[src/rtl/arch_map_table_pkg.sv]
// Shared sizing and the per-slot retire packet used by the architectural map table
// and by benches that drive the retire interface.
package sys_defs;

    localparam int ARCHREG_NUMBER = 32;
    localparam int PREG_NUMBER    = 64;
    localparam int ZERO_REG       = 0;
    localparam int ARCH_TAG_W     = $clog2(ARCHREG_NUMBER);
    localparam int PREG_TAG_W     = $clog2(PREG_NUMBER);

    typedef struct packed {
        logic                  en;
        logic                  dest_valid;
        logic [ARCH_TAG_W-1:0] dest_arch;
        logic [PREG_TAG_W-1:0] dest_preg;
        logic                  branch;
        logic                  mispredict;
    } retire_packet_t;

endpackage

[src/rtl/arch_map_table_free_compact.sv]
// Told selection for two retiring slots with same-arch forwarding, then lane compaction
// so the freelist always sees freed tags packed from lane 0.
module amt_free_compact #(
    parameter int AW = 5,
    parameter int PW = 6
) (
    input  logic [1:0]         free_i,
    input  logic [1:0][AW-1:0] dest_arch_i,
    input  logic [PW-1:0]      dest_preg0_i,
    input  logic [1:0][PW-1:0] map_told_i,
    output logic [1:0][PW-1:0] retire_tag_o,
    output logic [1:0]         retire_en_o
);

    logic [PW-1:0] told0;
    logic [PW-1:0] told1;

    always_comb begin
        told0 = map_told_i[0];
        // Slot 1 overwriting slot 0's arch frees the preg slot 0 just installed.
        if (free_i[0] && (dest_arch_i[1] == dest_arch_i[0])) begin
            told1 = dest_preg0_i;
        end else begin
            told1 = map_told_i[1];
        end
    end

    always_comb begin
        retire_tag_o = '0;
        retire_en_o  = 2'b00;
        unique case (free_i)
            2'b11: begin
                retire_tag_o[0] = told0;
                retire_tag_o[1] = told1;
                retire_en_o     = 2'b11;
            end
            2'b01: begin
                retire_tag_o[0] = told0;
                retire_en_o     = 2'b01;
            end
            2'b10: begin
                retire_tag_o[0] = told1;
                retire_en_o     = 2'b01;
            end
            default: begin
                retire_tag_o = '0;
                retire_en_o  = 2'b00;
            end
        endcase
    end

endmodule

[src/rtl/arch_map_table.sv]
// Committed architectural-to-physical map for a 2-wide retire stage; frees Told tags
// to the freelist and broadcasts the committed map on a retiring mispredict.
module arch_map_table #(
    parameter int ARCHREG_NUMBER = sys_defs::ARCHREG_NUMBER,
    parameter int PREG_NUMBER    = sys_defs::PREG_NUMBER
) (
    input  logic                                         clk,
    input  logic                                         reset,
    input  logic [1:0]                                   rob_retire_en_i,
    input  logic [1:0]                                   rob_dest_valid_i,
    input  logic [1:0][$clog2(ARCHREG_NUMBER)-1:0]       rob_dest_arch_i,
    input  logic [1:0][$clog2(PREG_NUMBER)-1:0]          rob_dest_preg_i,
    input  logic [1:0]                                   rob_branch_i,
    input  logic [1:0]                                   rob_mispredict_i,
    output logic [1:0][$clog2(PREG_NUMBER)-1:0]          retire_tag_o,
    output logic [1:0]                                   retire_en_o,
    output logic [1:0]                                   retire_branch_o,
    output logic [1:0]                                   branch_recover_o,
    output logic [ARCHREG_NUMBER-1:0][$clog2(PREG_NUMBER)-1:0] map_o,
    output logic                                         recover_valid_o
);

    localparam int AW = $clog2(ARCHREG_NUMBER);
    localparam int PW = $clog2(PREG_NUMBER);

    logic [ARCHREG_NUMBER-1:0][PW-1:0] map_q;
    logic [ARCHREG_NUMBER-1:0][PW-1:0] map_d;
    logic [1:0][PW-1:0]                retire_tag_q;
    logic [1:0][PW-1:0]                retire_tag_d;
    logic [1:0]                        retire_en_q;
    logic [1:0]                        retire_en_d;
    logic [1:0]                        retire_branch_q;
    logic [1:0]                        retire_branch_d;
    logic [1:0]                        branch_recover_q;
    logic [1:0]                        branch_recover_d;
    logic                              recover_valid_q;
    logic                              recover_valid_d;

    logic [1:0]         eff;
    logic [1:0]         mispredict;
    logic [1:0]         free;
    logic [1:0][PW-1:0] map_told;

    always_comb begin
        mispredict = rob_branch_i & rob_mispredict_i;
        eff[0]     = rob_retire_en_i[0];
        // Anything younger than a mispredicted branch is wrong-path and must be dropped.
        eff[1]     = rob_retire_en_i[1] & ~(eff[0] & mispredict[0]);
    end

    genvar gi;
    generate
        for (gi = 0; gi < 2; gi++) begin : g_slot
            assign free[gi] = eff[gi] & rob_dest_valid_i[gi]
                            & (rob_dest_arch_i[gi] != AW'(sys_defs::ZERO_REG));
            assign map_told[gi] = map_q[rob_dest_arch_i[gi]];
        end
    endgenerate

    amt_free_compact #(
        .AW (AW),
        .PW (PW)
    ) u_free_compact (
        .free_i       (free),
        .dest_arch_i  (rob_dest_arch_i),
        .dest_preg0_i (rob_dest_preg_i[0]),
        .map_told_i   (map_told),
        .retire_tag_o (retire_tag_d),
        .retire_en_o  (retire_en_d)
    );

    always_comb begin
        map_d = map_q;
        // Slot 1 is younger, so its write lands last when both target the same arch.
        if (free[0]) begin
            map_d[rob_dest_arch_i[0]] = rob_dest_preg_i[0];
        end
        if (free[1]) begin
            map_d[rob_dest_arch_i[1]] = rob_dest_preg_i[1];
        end
    end

    always_comb begin
        retire_branch_d     = eff & rob_branch_i;
        branch_recover_d    = 2'b00;
        if (eff[0] && mispredict[0]) begin
            branch_recover_d = 2'b01;
        end else if (eff[1] && mispredict[1]) begin
            branch_recover_d = 2'b11;
        end
        recover_valid_d = |branch_recover_d;
    end

    always_ff @(posedge clk) begin
        if (reset) begin
            for (int i = 0; i < ARCHREG_NUMBER; i++) begin
                map_q[i] <= PW'(i);
            end
            retire_tag_q     <= '0;
            retire_en_q      <= 2'b00;
            retire_branch_q  <= 2'b00;
            branch_recover_q <= 2'b00;
            recover_valid_q  <= 1'b0;
        end else begin
            map_q            <= map_d;
            retire_tag_q     <= retire_tag_d;
            retire_en_q      <= retire_en_d;
            retire_branch_q  <= retire_branch_d;
            branch_recover_q <= branch_recover_d;
            recover_valid_q  <= recover_valid_d;
        end
    end

    assign map_o            = map_q;
    assign retire_tag_o     = retire_tag_q;
    assign retire_en_o      = retire_en_q;
    assign retire_branch_o  = retire_branch_q;
    assign branch_recover_o = branch_recover_q;
    assign recover_valid_o  = recover_valid_q;

endmodule

[config.mk]
export PLATFORM = ihp-sg13g2
export DESIGN_NAME = arch_map_table
export DESIGN_NICKNAME = d
export VERILOG_FILES = /design/src/rtl/arch_map_table_pkg.sv /design/src/rtl/arch_map_table_free_compact.sv /design/src/rtl/arch_map_table.sv
export SDC_FILE = /design/constraint.sdc
export NUM_CORES = 1
export LEC_CHECK = 0
export ABC_CLOCK_PERIOD_IN_PS = 1400
export BUFFER_PORTS_ARGS = -buffer_cell sg13g2_buf_4
export CAP_MARGIN = 10
export CORE_ASPECT_RATIO = 1.5
export CORE_MARGIN = 20
export CORE_UTILIZATION = 30
export DETAILED_ROUTE_END_ITERATION = 12
export PLACE_DENSITY = 0.45
export RECOVER_POWER = 100
export SYNTH_ARGS = -nofsm -noshare
export SYNTH_HDL_FRONTEND = slang
export SYNTH_SLANG_ARGS = --single-unit
export TNS_END_PERCENT = 100
[constraint.sdc]
create_clock -name clk -period 1.4 [get_ports clk]
set_input_delay 0.07 -clock clk [delete_from_list [all_inputs] [get_ports clk]]
set_output_delay 0.07 -clock clk [all_outputs]
set_load 0.02 [all_outputs]
==> results of run 1 <==
-- cells by family after synthesis --
logic type             count (synthesis)  synth area share (%)
XOR/XNOR                               5                 0.264
other                                  2                0.0528
flip-flops                           204                  36.3
multiplexers                         258                  20.4
AND/OR/NAND/NOR                      747                  23.9
buffers and inverters                236                  10.3
AO/OA/AOI/OAI                        208                  8.76
-- repair_timing --
action | 4_1_cts | 5_1_grt
pin swaps | 0 | 2
hold buffers | 5 | 0
endpoints found under the hold margin | 3 | 0
endpoints found under the setup margin | 1 | 4
gates resized for setup | 1 | 3
-- power by group through the flow --
stage	sequential, mW	clock (mW)	combinational [mW]
finish	7.71	5.39	1.54
detailed placement	7.77	0	1.55
global route	7.71	5.66	1.65
CTS	7.71	5.41	1.57
floorplan	7.78	0	0.944
global placement	7.77	0	1.55
-- registers in the layout, indices dropped and copies added (netlist names) --
| signal | cells |
|---|---|
| retire_en_o | 2 |
| map_o | 186 |
| retire_branch_o | 2 |
| branch_recover_o | 2 |
| retire_tag_o | 12 |
-- tightest hold or removal path: stages --
cell	delay, ns
buf_4	0.06
and4_1	0.08
and2_1	0.08
-- worst min-delay path by stage --
stage	from	end	slack, ns	cells after the start
2_1_floorplan	rob_retire_en_i[0]	retire_branch_o[0]$_SDFF_PP0_	0.16	1
3_3_place_gp	rob_mispredict_i[1]	branch_recover_o[1]$_SDFF_PP0_	0.24	2
3_5_place_dp	rob_retire_en_i[0]	retire_branch_o[0]$_SDFF_PP0_	0.24	2
4_1_cts	rob_branch_i[1]	branch_recover_o[1]$_SDFF_PP0_	0.02	3
5_1_grt	rob_branch_i[1]	branch_recover_o[1]$_SDFF_PP0_	0.03	3
6_report	rob_branch_i[1]	branch_recover_o[1]$_SDFF_PP0_	0.07	3
-- layer usage --
| metal | up-vias | part of all wire, % |
|---|---|---|
| Metal5 | - | 0.049 |
| Metal2 | 7479 | 49 |
| Metal4 | 7 | 6.0 |
| Metal1 | 7247 | - |
| Metal3 | 603 | 45 |
-- area by class of cell --
| cell class | count | area, sq um | share of cell area, % |
|---|---|---|---|
| inverters | 6 | 34.5 | 0.102 |
| repair buffers | 643 | 6010 | 17.8 |
| multi-input cells | 1218 | 14700 | 43.5 |
| clock inverters | 1 | 10.9 | 0.0323 |
| flip-flops and latches | 204 | 9990 | 29.6 |
| diodes | 1 | 5.44 | 0.0161 |
| clock buffers | 33 | 1500 | 4.44 |
| tie cells | 210 | 1520 | 4.52 |
-- layout by cell type, fill, tap and decap left out, drive strengths merged, types with 65 or more instances in the layout --
cell,count
dfrbpq,204
tiehi,204
mux2,211
o21ai,74
nor2,250
nor2b,93
nand3,65
nor3,184
buf,671
a221oi,83
-- metrics by stage --
stage          power, mW  hold WS [ns]  setup TNS, ns
6_report            14.6        0.0684              0
5_1_grt             15.0        0.0260              0
4_1_cts             14.7        0.0217              0
3_5_place_dp        9.32         0.238         -0.408
3_3_place_gp        9.32         0.237         -0.344
2_1_floorplan       8.72         0.160              0
==> flow_summary.json, run 1 <==
{
  "sw_frac_of_total_pct": 19.9,
  "fin_util_pct": 37.3,
  "relSlewSlack_pct": 85.7,
  "finalSetupViolations": 0,
  "rr_worst_depth": 7,
  "num-fill-cells": 5949,
  "synth_seq_area_share_pct": 36.3,
  "yosys.cell_count.top_type": "nor2_1",
  "grt_first_pass_wirelength_microns": 142000,
  "metal2_length_microns": 51000,
  "h-tree-depth": 2,
  "finalMaxSlewViolations": 0,
  "maxCapViolCount": 0,
  "max_slew.worst_pin.slew_ns": 0.359,
  "dpl_worst_slack_ns": -0.116,
  "fin_skew_ns": 0.00724,
  "hold_path_class": "in -> reg",
  "die_x_microns": 287,
  "yosys-top-cells-area": "dfrbpq_1, mux2_1, mux4_1",
  "slowest_stage": "dlygate4sd3_1",
  "area_growth_pct": 22.7,
  "grt_util_metal3_pct": 17.9,
  "grt_start_max_net_pins": 9,
  "fp.dieH_microns": 411,
  "synth-seq-cells": 204,
  "rsz0062_at_grt": "no",
  "instances_no_fill": 2316,
  "use_metal2_pct": 27.3,
  "cp.depth": 8,
  "timing.rr.end": "retire_tag_o[4]$_SDFF_PP0_",
  "gp_congestion": 0.560,
  "finalHoldViolations": 0,
  "place_inst": 2276,
  "num-nets-final": 2346,
  "vdd_drop_max_mv": 19.2,
  "syn_inst": 1660,
  "period_needed_ns": 1.36,
  "status": "complete, no violations",
  "worst-path-buf-inv": 3,
  "r2r_slack_ns": 0.11,
  "p_int_mw": 11.7,
  "sequentialPowerShare_pct": 52.7,
  "via_per_inst": 6.62,
  "combPwrFrac_pct": 10.5,
  "worstPathRequired_ns": 1.52,
  "synth_flop_cell": "dfrbpq_1",
  "fin_area_sq_um": 33700,
  "reg2reg_from": "map_o[184]$_SDFF_PP1_",
  "drive_gt1_share_pct": 10.7,
  "taps": 0,
  "synth_top_area_share_pct": 36.3,
  "critPathCaptureType": "flop",
  "cp_cell_sequence": "dlygate4sd3_1 -> buf_4 -> and3_1 -> nand2_1 -> buf_1 -> nor2_2 -> nor2_1 -> o21ai_1",
  "dr_wl_metal4_microns": 6210,
  "wl_microns": 104000,
  "grt_pass1_vias": 15300,
  "antenna_found_initial": 1,
  "cp_max_fo": 6,
  "dpl.hpwl_microns": 85600,
  "dpl_cell_area_sq_um": 33700,
  "startpoint": "rob_retire_en_i[1]",
  "worstSkewPairLatency_ns": 0.26,
  "cts.sinks": 204,
  "start_kind": "input pin",
  "p_clk_share_pct": 36.8,
  "start_util_pct": 30.4,
  "worst_slack_ns": 0.0387,
  "total_leakage_power_nw": 3700,
  "cts_setup_buffers": 0,
  "ys_warn_count": 1,
  "synth_area_leader_cell": "dfrbpq_1",
  "drtIter0Drc": 1302,
  "io_pins": 243,
  "yosys.cell_types.count": 42,
  "grt_overflow": 0,
  "drc": 0,
  "wl_per_cell_microns": 44.8,
  "critPathMaxStageDelay_ns": 0.36,
  "power.density_nw_per_um2": 434,
  "fin_crit_sh_pct": 97.2,
  "clk_pin_slew_ns": 0.03,
  "critical_path_class": "in -> reg",
  "syn_area_sq_um": 27500,
  "cts_tree": "done",
  "dieArea_sq_um": 118000,
  "switchingPower_mw": 2.91,
  "cp-endpoint": "map_o[57]$_SDFF_PP1_",
  "synth_top_cells_by_count": "nor2_1, mux2_1, dfrbpq_1",
  "placeableCoreArea_sq_um": 90500,
  "root_buffer": "buf_16",
  "rows": 97,
  "grt-busiest-layer": "Metal2",
  "final_antenna_net_count": 0,
  "max_freq_mhz": 735,
  "cts_buffer_depth": 3,
  "grtUsageTotal_pct": 11.3,
  "vias": 15300,
  "cts_made_buffers": 31,
  "avgSynthCellArea_sq_um": 16.6,
  "dr.pass1.iters": 6,
  "port_buffers": 236,
  "use_metal4_pct": 0.649,
  "crit_arrival_ns": 1.48,
  "wl_metal3_microns": 46400,
  "drv_fanout": 0,
  "crit_family": "buffers and inverters"
}
No activity file was read; power rests on OpenSTA's default activity.
==> inputs of run 2 (changes only) <==
--- a/config.mk
+++ b/config.mk
@@ -10,10 +10,12 @@
 export CAP_MARGIN = 10
 export CORE_ASPECT_RATIO = 1.5
 export CORE_MARGIN = 20
-export CORE_UTILIZATION = 30
+export CORE_UTILIZATION = 40
+export CTS_CLUSTER_SIZE = 7
 export DETAILED_ROUTE_END_ITERATION = 12
-export PLACE_DENSITY = 0.45
+export PLACE_DENSITY = 0.57
 export RECOVER_POWER = 100
+export SETUP_SLACK_MARGIN = 0.05
 export SYNTH_ARGS = -nofsm -noshare
 export SYNTH_HDL_FRONTEND = slang
 export SYNTH_SLANG_ARGS = --single-unit
==> run 2 against run 1 <==
  * Wire length shrank 10%
  * Worst hold slack worse by 0.0025 ns
  * First-iteration DRC count down 5.4%
  * Worst setup slack improved by 0.011 ns
  * Die area decreased by 22%
  * Non-clock buffer count down 45
  * Register-to-register slack better by 0.03 ns
  * Largest cell class unchanged
  * Final cell count shrank 1.6%
  * Design area is 0.91% lower
==> flow_summary.json, run 2 (synthesis gave the netlist of run 1 again) <==
{
  "port_buffers": 236,
  "via_per_inst": 6.78,
  "fin_area_sq_um": 33400,
  "area_growth_pct": 21.5,
  "root_buffer": "buf_16",
  "vias": 15400,
  "sequentialPowerShare_pct": 49.6,
  "rsz0062_at_grt": "yes",
  "critPathMaxStageDelay_ns": 0.28,
  "wl_metal3_microns": 42200,
  "worstPathRequired_ns": 1.54,
  "max_freq_mhz": 741,
  "hold_path_class": "in -> reg",
  "cts_tree": "done",
  "maxCapViolCount": 0,
  "wl_per_cell_microns": 41.0,
  "fin_skew_ns": 0.00832,
  "cts.sinks": 204,
  "critPathCaptureType": "flop",
  "sw_frac_of_total_pct": 19.0,
  "slowest_stage": "nor2_1",
  "final_antenna_net_count": 0,
  "timing.rr.end": "retire_tag_o[5]$_SDFF_PP0_",
  "die_x_microns": 254,
  "combPwrFrac_pct": 9.3,
  "grt_overflow": 0,
  "r2r_slack_ns": 0.14,
  "min_from": "rob_branch_i[1]",
  "finalHoldViolations": 0,
  "cp_max_fo": 8,
  "dpl_cell_area_sq_um": 32900,
  "cp_cell_sequence": "buf_4 -> buf_1 -> nand3b_1 -> buf_1 -> nor2_1 -> buf_8 -> nor2b_1 -> a221oi_1 -> o21ai_1",
  "path_common_cell": "buf_1",
  "dpl.hpwl_microns": 76400,
  "placeableCoreArea_sq_um": 67800,
  "drc": 0,
  "grt_pass1_vias": 14600,
  "metal2_length_microns": 42800,
  "drive_gt1_share_pct": 9.61,
  "dr.pass1.iters": 5,
  "rr_worst_depth": 6,
  "p_clk_share_pct": 41.1,
  "drtIter0Drc": 1232,
  "antenna_found_initial": 0,
  "max_slew.worst_pin.slew_ns": 0.318,
  "place_inst": 2222,
  "switchingPower_mw": 2.95,
  "cts_buffer_depth": 3,
  "total_leakage_power_nw": 2320,
  "drv_fanout": 0,
  "layout_commonest_cell": "buf_1",
  "dr_wl_metal4_microns": 8070,
  "h-tree-depth": 3,
  "diodes": 0,
  "grt_start_max_net_pins": 9,
  "gp_congestion": 0.626,
  "num-fill-cells": 4097,
  "min_path_cells": 3,
  "wl_microns": 93400,
  "dieArea_sq_um": 91800,
  "largest_register_ffs": 186,
  "status": "complete, no violations",
  "finalSetupViolations": 0,
  "clk_pin_slew_ns": 0.02,
  "io_pins": 243,
  "crit_family": "buffers and inverters",
  "reg2reg_from": "map_o[23]$_SDFF_PP0_",
  "taps": 0,
  "instances_no_fill": 2279,
  "relSlewSlack_pct": 87.3,
  "worst-path-buf-inv": 4,
  "finalMaxSlewViolations": 0,
  "rows": 84,
  "grtUsageTotal_pct": 13.0,
  "critical_path_class": "in -> reg",
  "period_needed_ns": 1.35,
  "fin_crit_sh_pct": 96.4,
  "whs_ns": 0.0659,
  "fin_util_pct": 49.3,
  "grt_first_pass_wirelength_microns": 129000,
  "p_int_mw": 12.6,
  "num-nets-final": 2309,
  "vdd_drop_max_mv": 51.5,
  "dpl_worst_slack_ns": -0.0803,
  "crit_arrival_ns": 1.49,
  "fp.dieH_microns": 361,
  "final_cell_mix": "buf_1, nor2_1, mux2_1",
  "min_to": "branch_recover_o[1]$_SDFF_PP0_",
  "power.density_nw_per_um2": 465,
  "worst_slack_ns": 0.0497,
  "start_util_pct": 40.6,
  "cts_made_buffers": 39,
  "start_kind": "input pin",
  "worstSkewPairLatency_ns": 0.27
}
[run 2: area by class of cell]
cell class	count	area, sq um	area share (%)
inverters	6	34.5	0.103
repair buffers	598	5340	16.0
flip-flops and latches	204	9990	29.9
clock inverters	1	5.44	0.0163
clock buffers	42	1910	5.70
multi-input cells	1218	14600	43.8
tie cells	210	1520	4.56
[run 2: tightest hold or removal path: stages]
cell,delay (ns)
buf_4,0.06
and4_1,0.09
and2_1,0.08
[run 2: power groups by stage]
stage | clock network (mW) | logic [mW] | registers, mW
after CTS | 6.43 | 1.46 | 7.71
after floorplan | 0 | 0.944 | 7.78
after detailed placement | 0 | 1.44 | 7.77
after global routing | 6.64 | 1.53 | 7.71
after global placement | 0 | 1.43 | 7.77
final | 6.40 | 1.44 | 7.71
[run 2: timing repair]
item,CTS,global route
hold endpoints to repair,4,0
setup buffers,0,8
endpoints found under the setup margin,0,33
resized for setup,0,2
hold buffers,6,0
[run 2: worst max-delay path by stage]
stage	end	slack (ns)	from	cells after the start
finish	map_o[136]$_SDFF_PP1_	0.05	rob_dest_arch_i[0]	9
global placement	retire_tag_o[5]$_SDFF_PP0_	-0.06	rob_dest_arch_i[0]	9
floorplan	retire_tag_o[4]$_SDFF_PP0_	0.25	rob_dest_arch_i[5]	8
global route	map_o[67]$_SDFF_PP1_	0.02	rob_retire_en_i[1]	11
detailed placement	map_o[183]$_SDFF_PP1_	-0.08	rob_dest_arch_i[0]	9
CTS	map_o[47]$_SDFF_PP0_	0.07	rob_retire_en_i[1]	9
[run 2: through the flow]
stage               power, mW  setup TNS, ns
finish                   15.6              0
global route             15.9              0
CTS                      15.6              0
detailed placement       9.21          -1.27
global placement         9.21         -0.725
floorplan                8.72              0
[run 2: per-layer routing]
layer   GRT usage, %  part of all wire (%)  vias up
Metal1             -                     -     7184
Metal2          30.8                    46     7324
Metal3          20.8                    45      898
Metal4          1.48                   8.6       36
Metal5        0.0449                  0.35        -
==> inputs of run 3 (changes only) <==
--- a/config.mk
+++ b/config.mk
@@ -5,6 +5,7 @@
 export SDC_FILE = /design/constraint.sdc
 export NUM_CORES = 1
 export LEC_CHECK = 0
+export ABC_AREA = 1
 export ABC_CLOCK_PERIOD_IN_PS = 1400
 export BUFFER_PORTS_ARGS = -buffer_cell sg13g2_buf_4
 export CAP_MARGIN = 10
@@ -13,7 +14,7 @@
 export CORE_UTILIZATION = 40
 export CTS_CLUSTER_SIZE = 7
 export DETAILED_ROUTE_END_ITERATION = 12
-export PLACE_DENSITY = 0.57
+export PLACE_DENSITY_LB_ADDON = 0.1
 export RECOVER_POWER = 100
 export SETUP_SLACK_MARGIN = 0.05
 export SYNTH_ARGS = -nofsm -noshare
==> run 3 against run 2 <==
  * Critical path depth grew 1
  * Area after synthesis shrank 1.9%
  * Highest routed layer unchanged
  * Non-clock buffer count shrank 82
  * Flip-flop and latch count is the same
  * Worst hold slack lost 0.0090 ns
  * Combinational power is essentially flat
  * Largest cell class unchanged
==> flow_summary.json, run 3 <==
{
  "status": "complete, no violations",
  "drive_gt1_share_pct": 10.2,
  "cp_max_fo": 6,
  "rsz0062_at_grt": "no",
  "multi_input_area_sq_um": 13400,
  "syn_inst": 2073,
  "worstPathRequired_ns": 1.54,
  "path_common_cell": "nand2_1",
  "synth_top_cells_by_count": "nand2_1, o21ai_1, a21oi_1",
  "slowest_stage": "nor3_1",
  "grt_start_max_net_pins": 9,
  "die_x_microns": 252,
  "fin_util_pct": 48.7,
  "rows": 83,
  "h-tree-depth": 3,
  "vias": 16900,
  "synth_area_leader_cell": "dfrbpq_1",
  "fin_area_sq_um": 32400,
  "instances_no_fill": 2656,
  "cts_setup_buffers": 0,
  "layout_commonest_cell": "nand2_1",
  "area_growth_pct": 20.0,
  "yosys-top-cells-area": "dfrbpq_1, nand2_1, o21ai_1",
  "num-fill-cells": 4236,
  "syn_area_sq_um": 27000,
  "dieArea_sq_um": 90200,
  "finalMaxSlewViolations": 0,
  "start_kind": "input pin",
  "wl_metal3_microns": 43200,
  "combPwrFrac_pct": 9.0,
  "cts_tree": "done",
  "cts_hold_buffers": 4,
  "port_buffers": 236,
  "taps": 0,
  "yosys.cell_count.top_type": "nand2_1",
  "vdd_drop_max_mv": 37.3,
  "grt_first_pass_wirelength_microns": 132000,
  "drv_fanout": 0,
  "placeableCoreArea_sq_um": 66400,
  "critical_path_class": "in -> reg",
  "worstSkewPairLatency_ns": 0.26,
  "cts_made_buffers": 39,
  "root_buffer": "buf_16",
  "dpl_worst_slack_ns": -0.0389,
  "ys_warn_count": 1,
  "dr.pass1.iters": 5,
  "metal2_length_microns": 42800,
  "wl_per_cell_microns": 35.7,
  "period_needed_ns": 1.30,
  "antenna_found_initial": 0,
  "cts_buffer_depth": 3,
  "whs_ns": 0.0569,
  "num-nets-final": 2686,
  "final_cell_mix": "nand2_1, buf_1, o21ai_1",
  "critPathCaptureType": "flop",
  "largest_register_ffs": 186,
  "yosys.cell_types.count": 31,
  "cp_cell_sequence": "buf_1 -> nor3_1 -> a21oi_2 -> buf_2 -> nand2_1 -> nor2_1 -> inv_1 -> nand2_1 -> o21ai_1 -> nand2_1",
  "finalSetupViolations": 0,
  "switchingPower_mw": 3.10,
  "dpl.hpwl_microns": 76700,
  "p_int_mw": 12.5,
  "wl_microns": 94800,
  "maxCapViolCount": 0,
  "p_clk_share_pct": 41.3,
  "drtIter0Drc": 1521,
  "place_inst": 2609,
  "cts.sinks": 204,
  "synth_seq_area_share_pct": 37.0,
  "diodes": 0,
  "grt_overflow": 0,
  "ff_latch_area_sq_um": 9990,
  "start_util_pct": 40.6,
  "clk_pin_slew_ns": 0.02,
  "synth_flop_cell": "dfrbpq_1",
  "total_leakage_power_nw": 2260,
  "sw_frac_of_total_pct": 19.9,
  "grt_pass1_vias": 15500,
  "fin_skew_ns": 0.00583,
  "via_per_inst": 6.35,
  "synth_top_area_share_pct": 37.0,
  "fp.dieH_microns": 358,
  "dpl_cell_area_sq_um": 32200,
  "max_slew.worst_pin.slew_ns": 0.500,
  "finalHoldViolations": 0,
  "io_pins": 243,
  "grtUsageTotal_pct": 13.6,
  "gp_congestion": 0.580,
  "synth-seq-cells": 204,
  "dr_wl_metal4_microns": 8710,
  "worst_slack_ns": 0.0984,
  "fin_crit_sh_pct": 93.0,
  "max_freq_mhz": 768,
  "relSlewSlack_pct": 80.0,
  "avgSynthCellArea_sq_um": 13.0,
  "critPathMaxStageDelay_ns": 0.22,
  "final_antenna_net_count": 0,
  "hold_path_class": "in -> reg",
  "sequentialPowerShare_pct": 49.7,
  "crit_arrival_ns": 1.44,
  "power.density_nw_per_um2": 481,
  "cts-resized-gates": 0,
  "drc": 0
}
[run 3: final timing paths]
path	cells past startpoint	endpoint	slack, ns	from
max	10	map_o[91]$_SDFF_PP1_	0.1	rob_dest_arch_i[2]
min reg2reg	2	map_o[59]$_SDFF_PP0_	0.35	map_o[59]$_SDFF_PP0_
max reg2reg	9	retire_tag_o[3]$_SDFF_PP0_	0.16	map_o[105]$_SDFF_PP0_
min	3	map_o[117]$_SDFF_PP0_	0.06	rob_dest_preg_i[9]
[run 3: worst max-delay path: cells and delay by family]
family / cells / cell delay (ns)
simple gates: 5 / 0.62
buf+inv: 3 / 0.40
compound gates: 2 / 0.34
[run 3: logic make-up after synthesis]
family,count (synthesis),share of synthesized area [%]
compound gates,621,21.7
simple gates,930,28.3
flops,204,37.0
buf+inv,311,12.6
xor+xnor,5,0.269
other cells,2,0.0538
[run 3: through the flow]
step                TNS, ns  power (mW)
floorplan                 0        8.62
finish                    0        15.6
global placement    -0.0433        9.22
global route              0        15.9
CTS                       0        15.6
detailed placement  -0.0691        9.22
[run 3: routing by layer]
layer	global-route usage [%]	up-vias	share of wire [%]
Metal1	-	7978	-
Metal2	32.5	7893	45
Metal3	21.7	994	46
Metal4	1.41	2	9.2
Metal5	0	-	0.0053
[run 3: cell type report]
type / count / area share [%]
multi-input cells: 1556 / 41.5
clock inverters: 1 / 0.0168
flip-flops and latches: 204 / 30.9
inverters: 127 / 2.83
clock buffers: 42 / 5.89
tie cells: 210 / 4.71
repair buffers: 516 / 14.2
[run 3: power by group through the flow]
stage          Sequential [mW]  Combinational, mW  Clock, mW
6_report                  7.74               1.41       6.43
5_1_grt                   7.74               1.53       6.67
4_1_cts                   7.74               1.43       6.46
3_5_place_dp              7.80               1.42          0
3_3_place_gp              7.80               1.42          0
2_1_floorplan             7.80              0.819          0
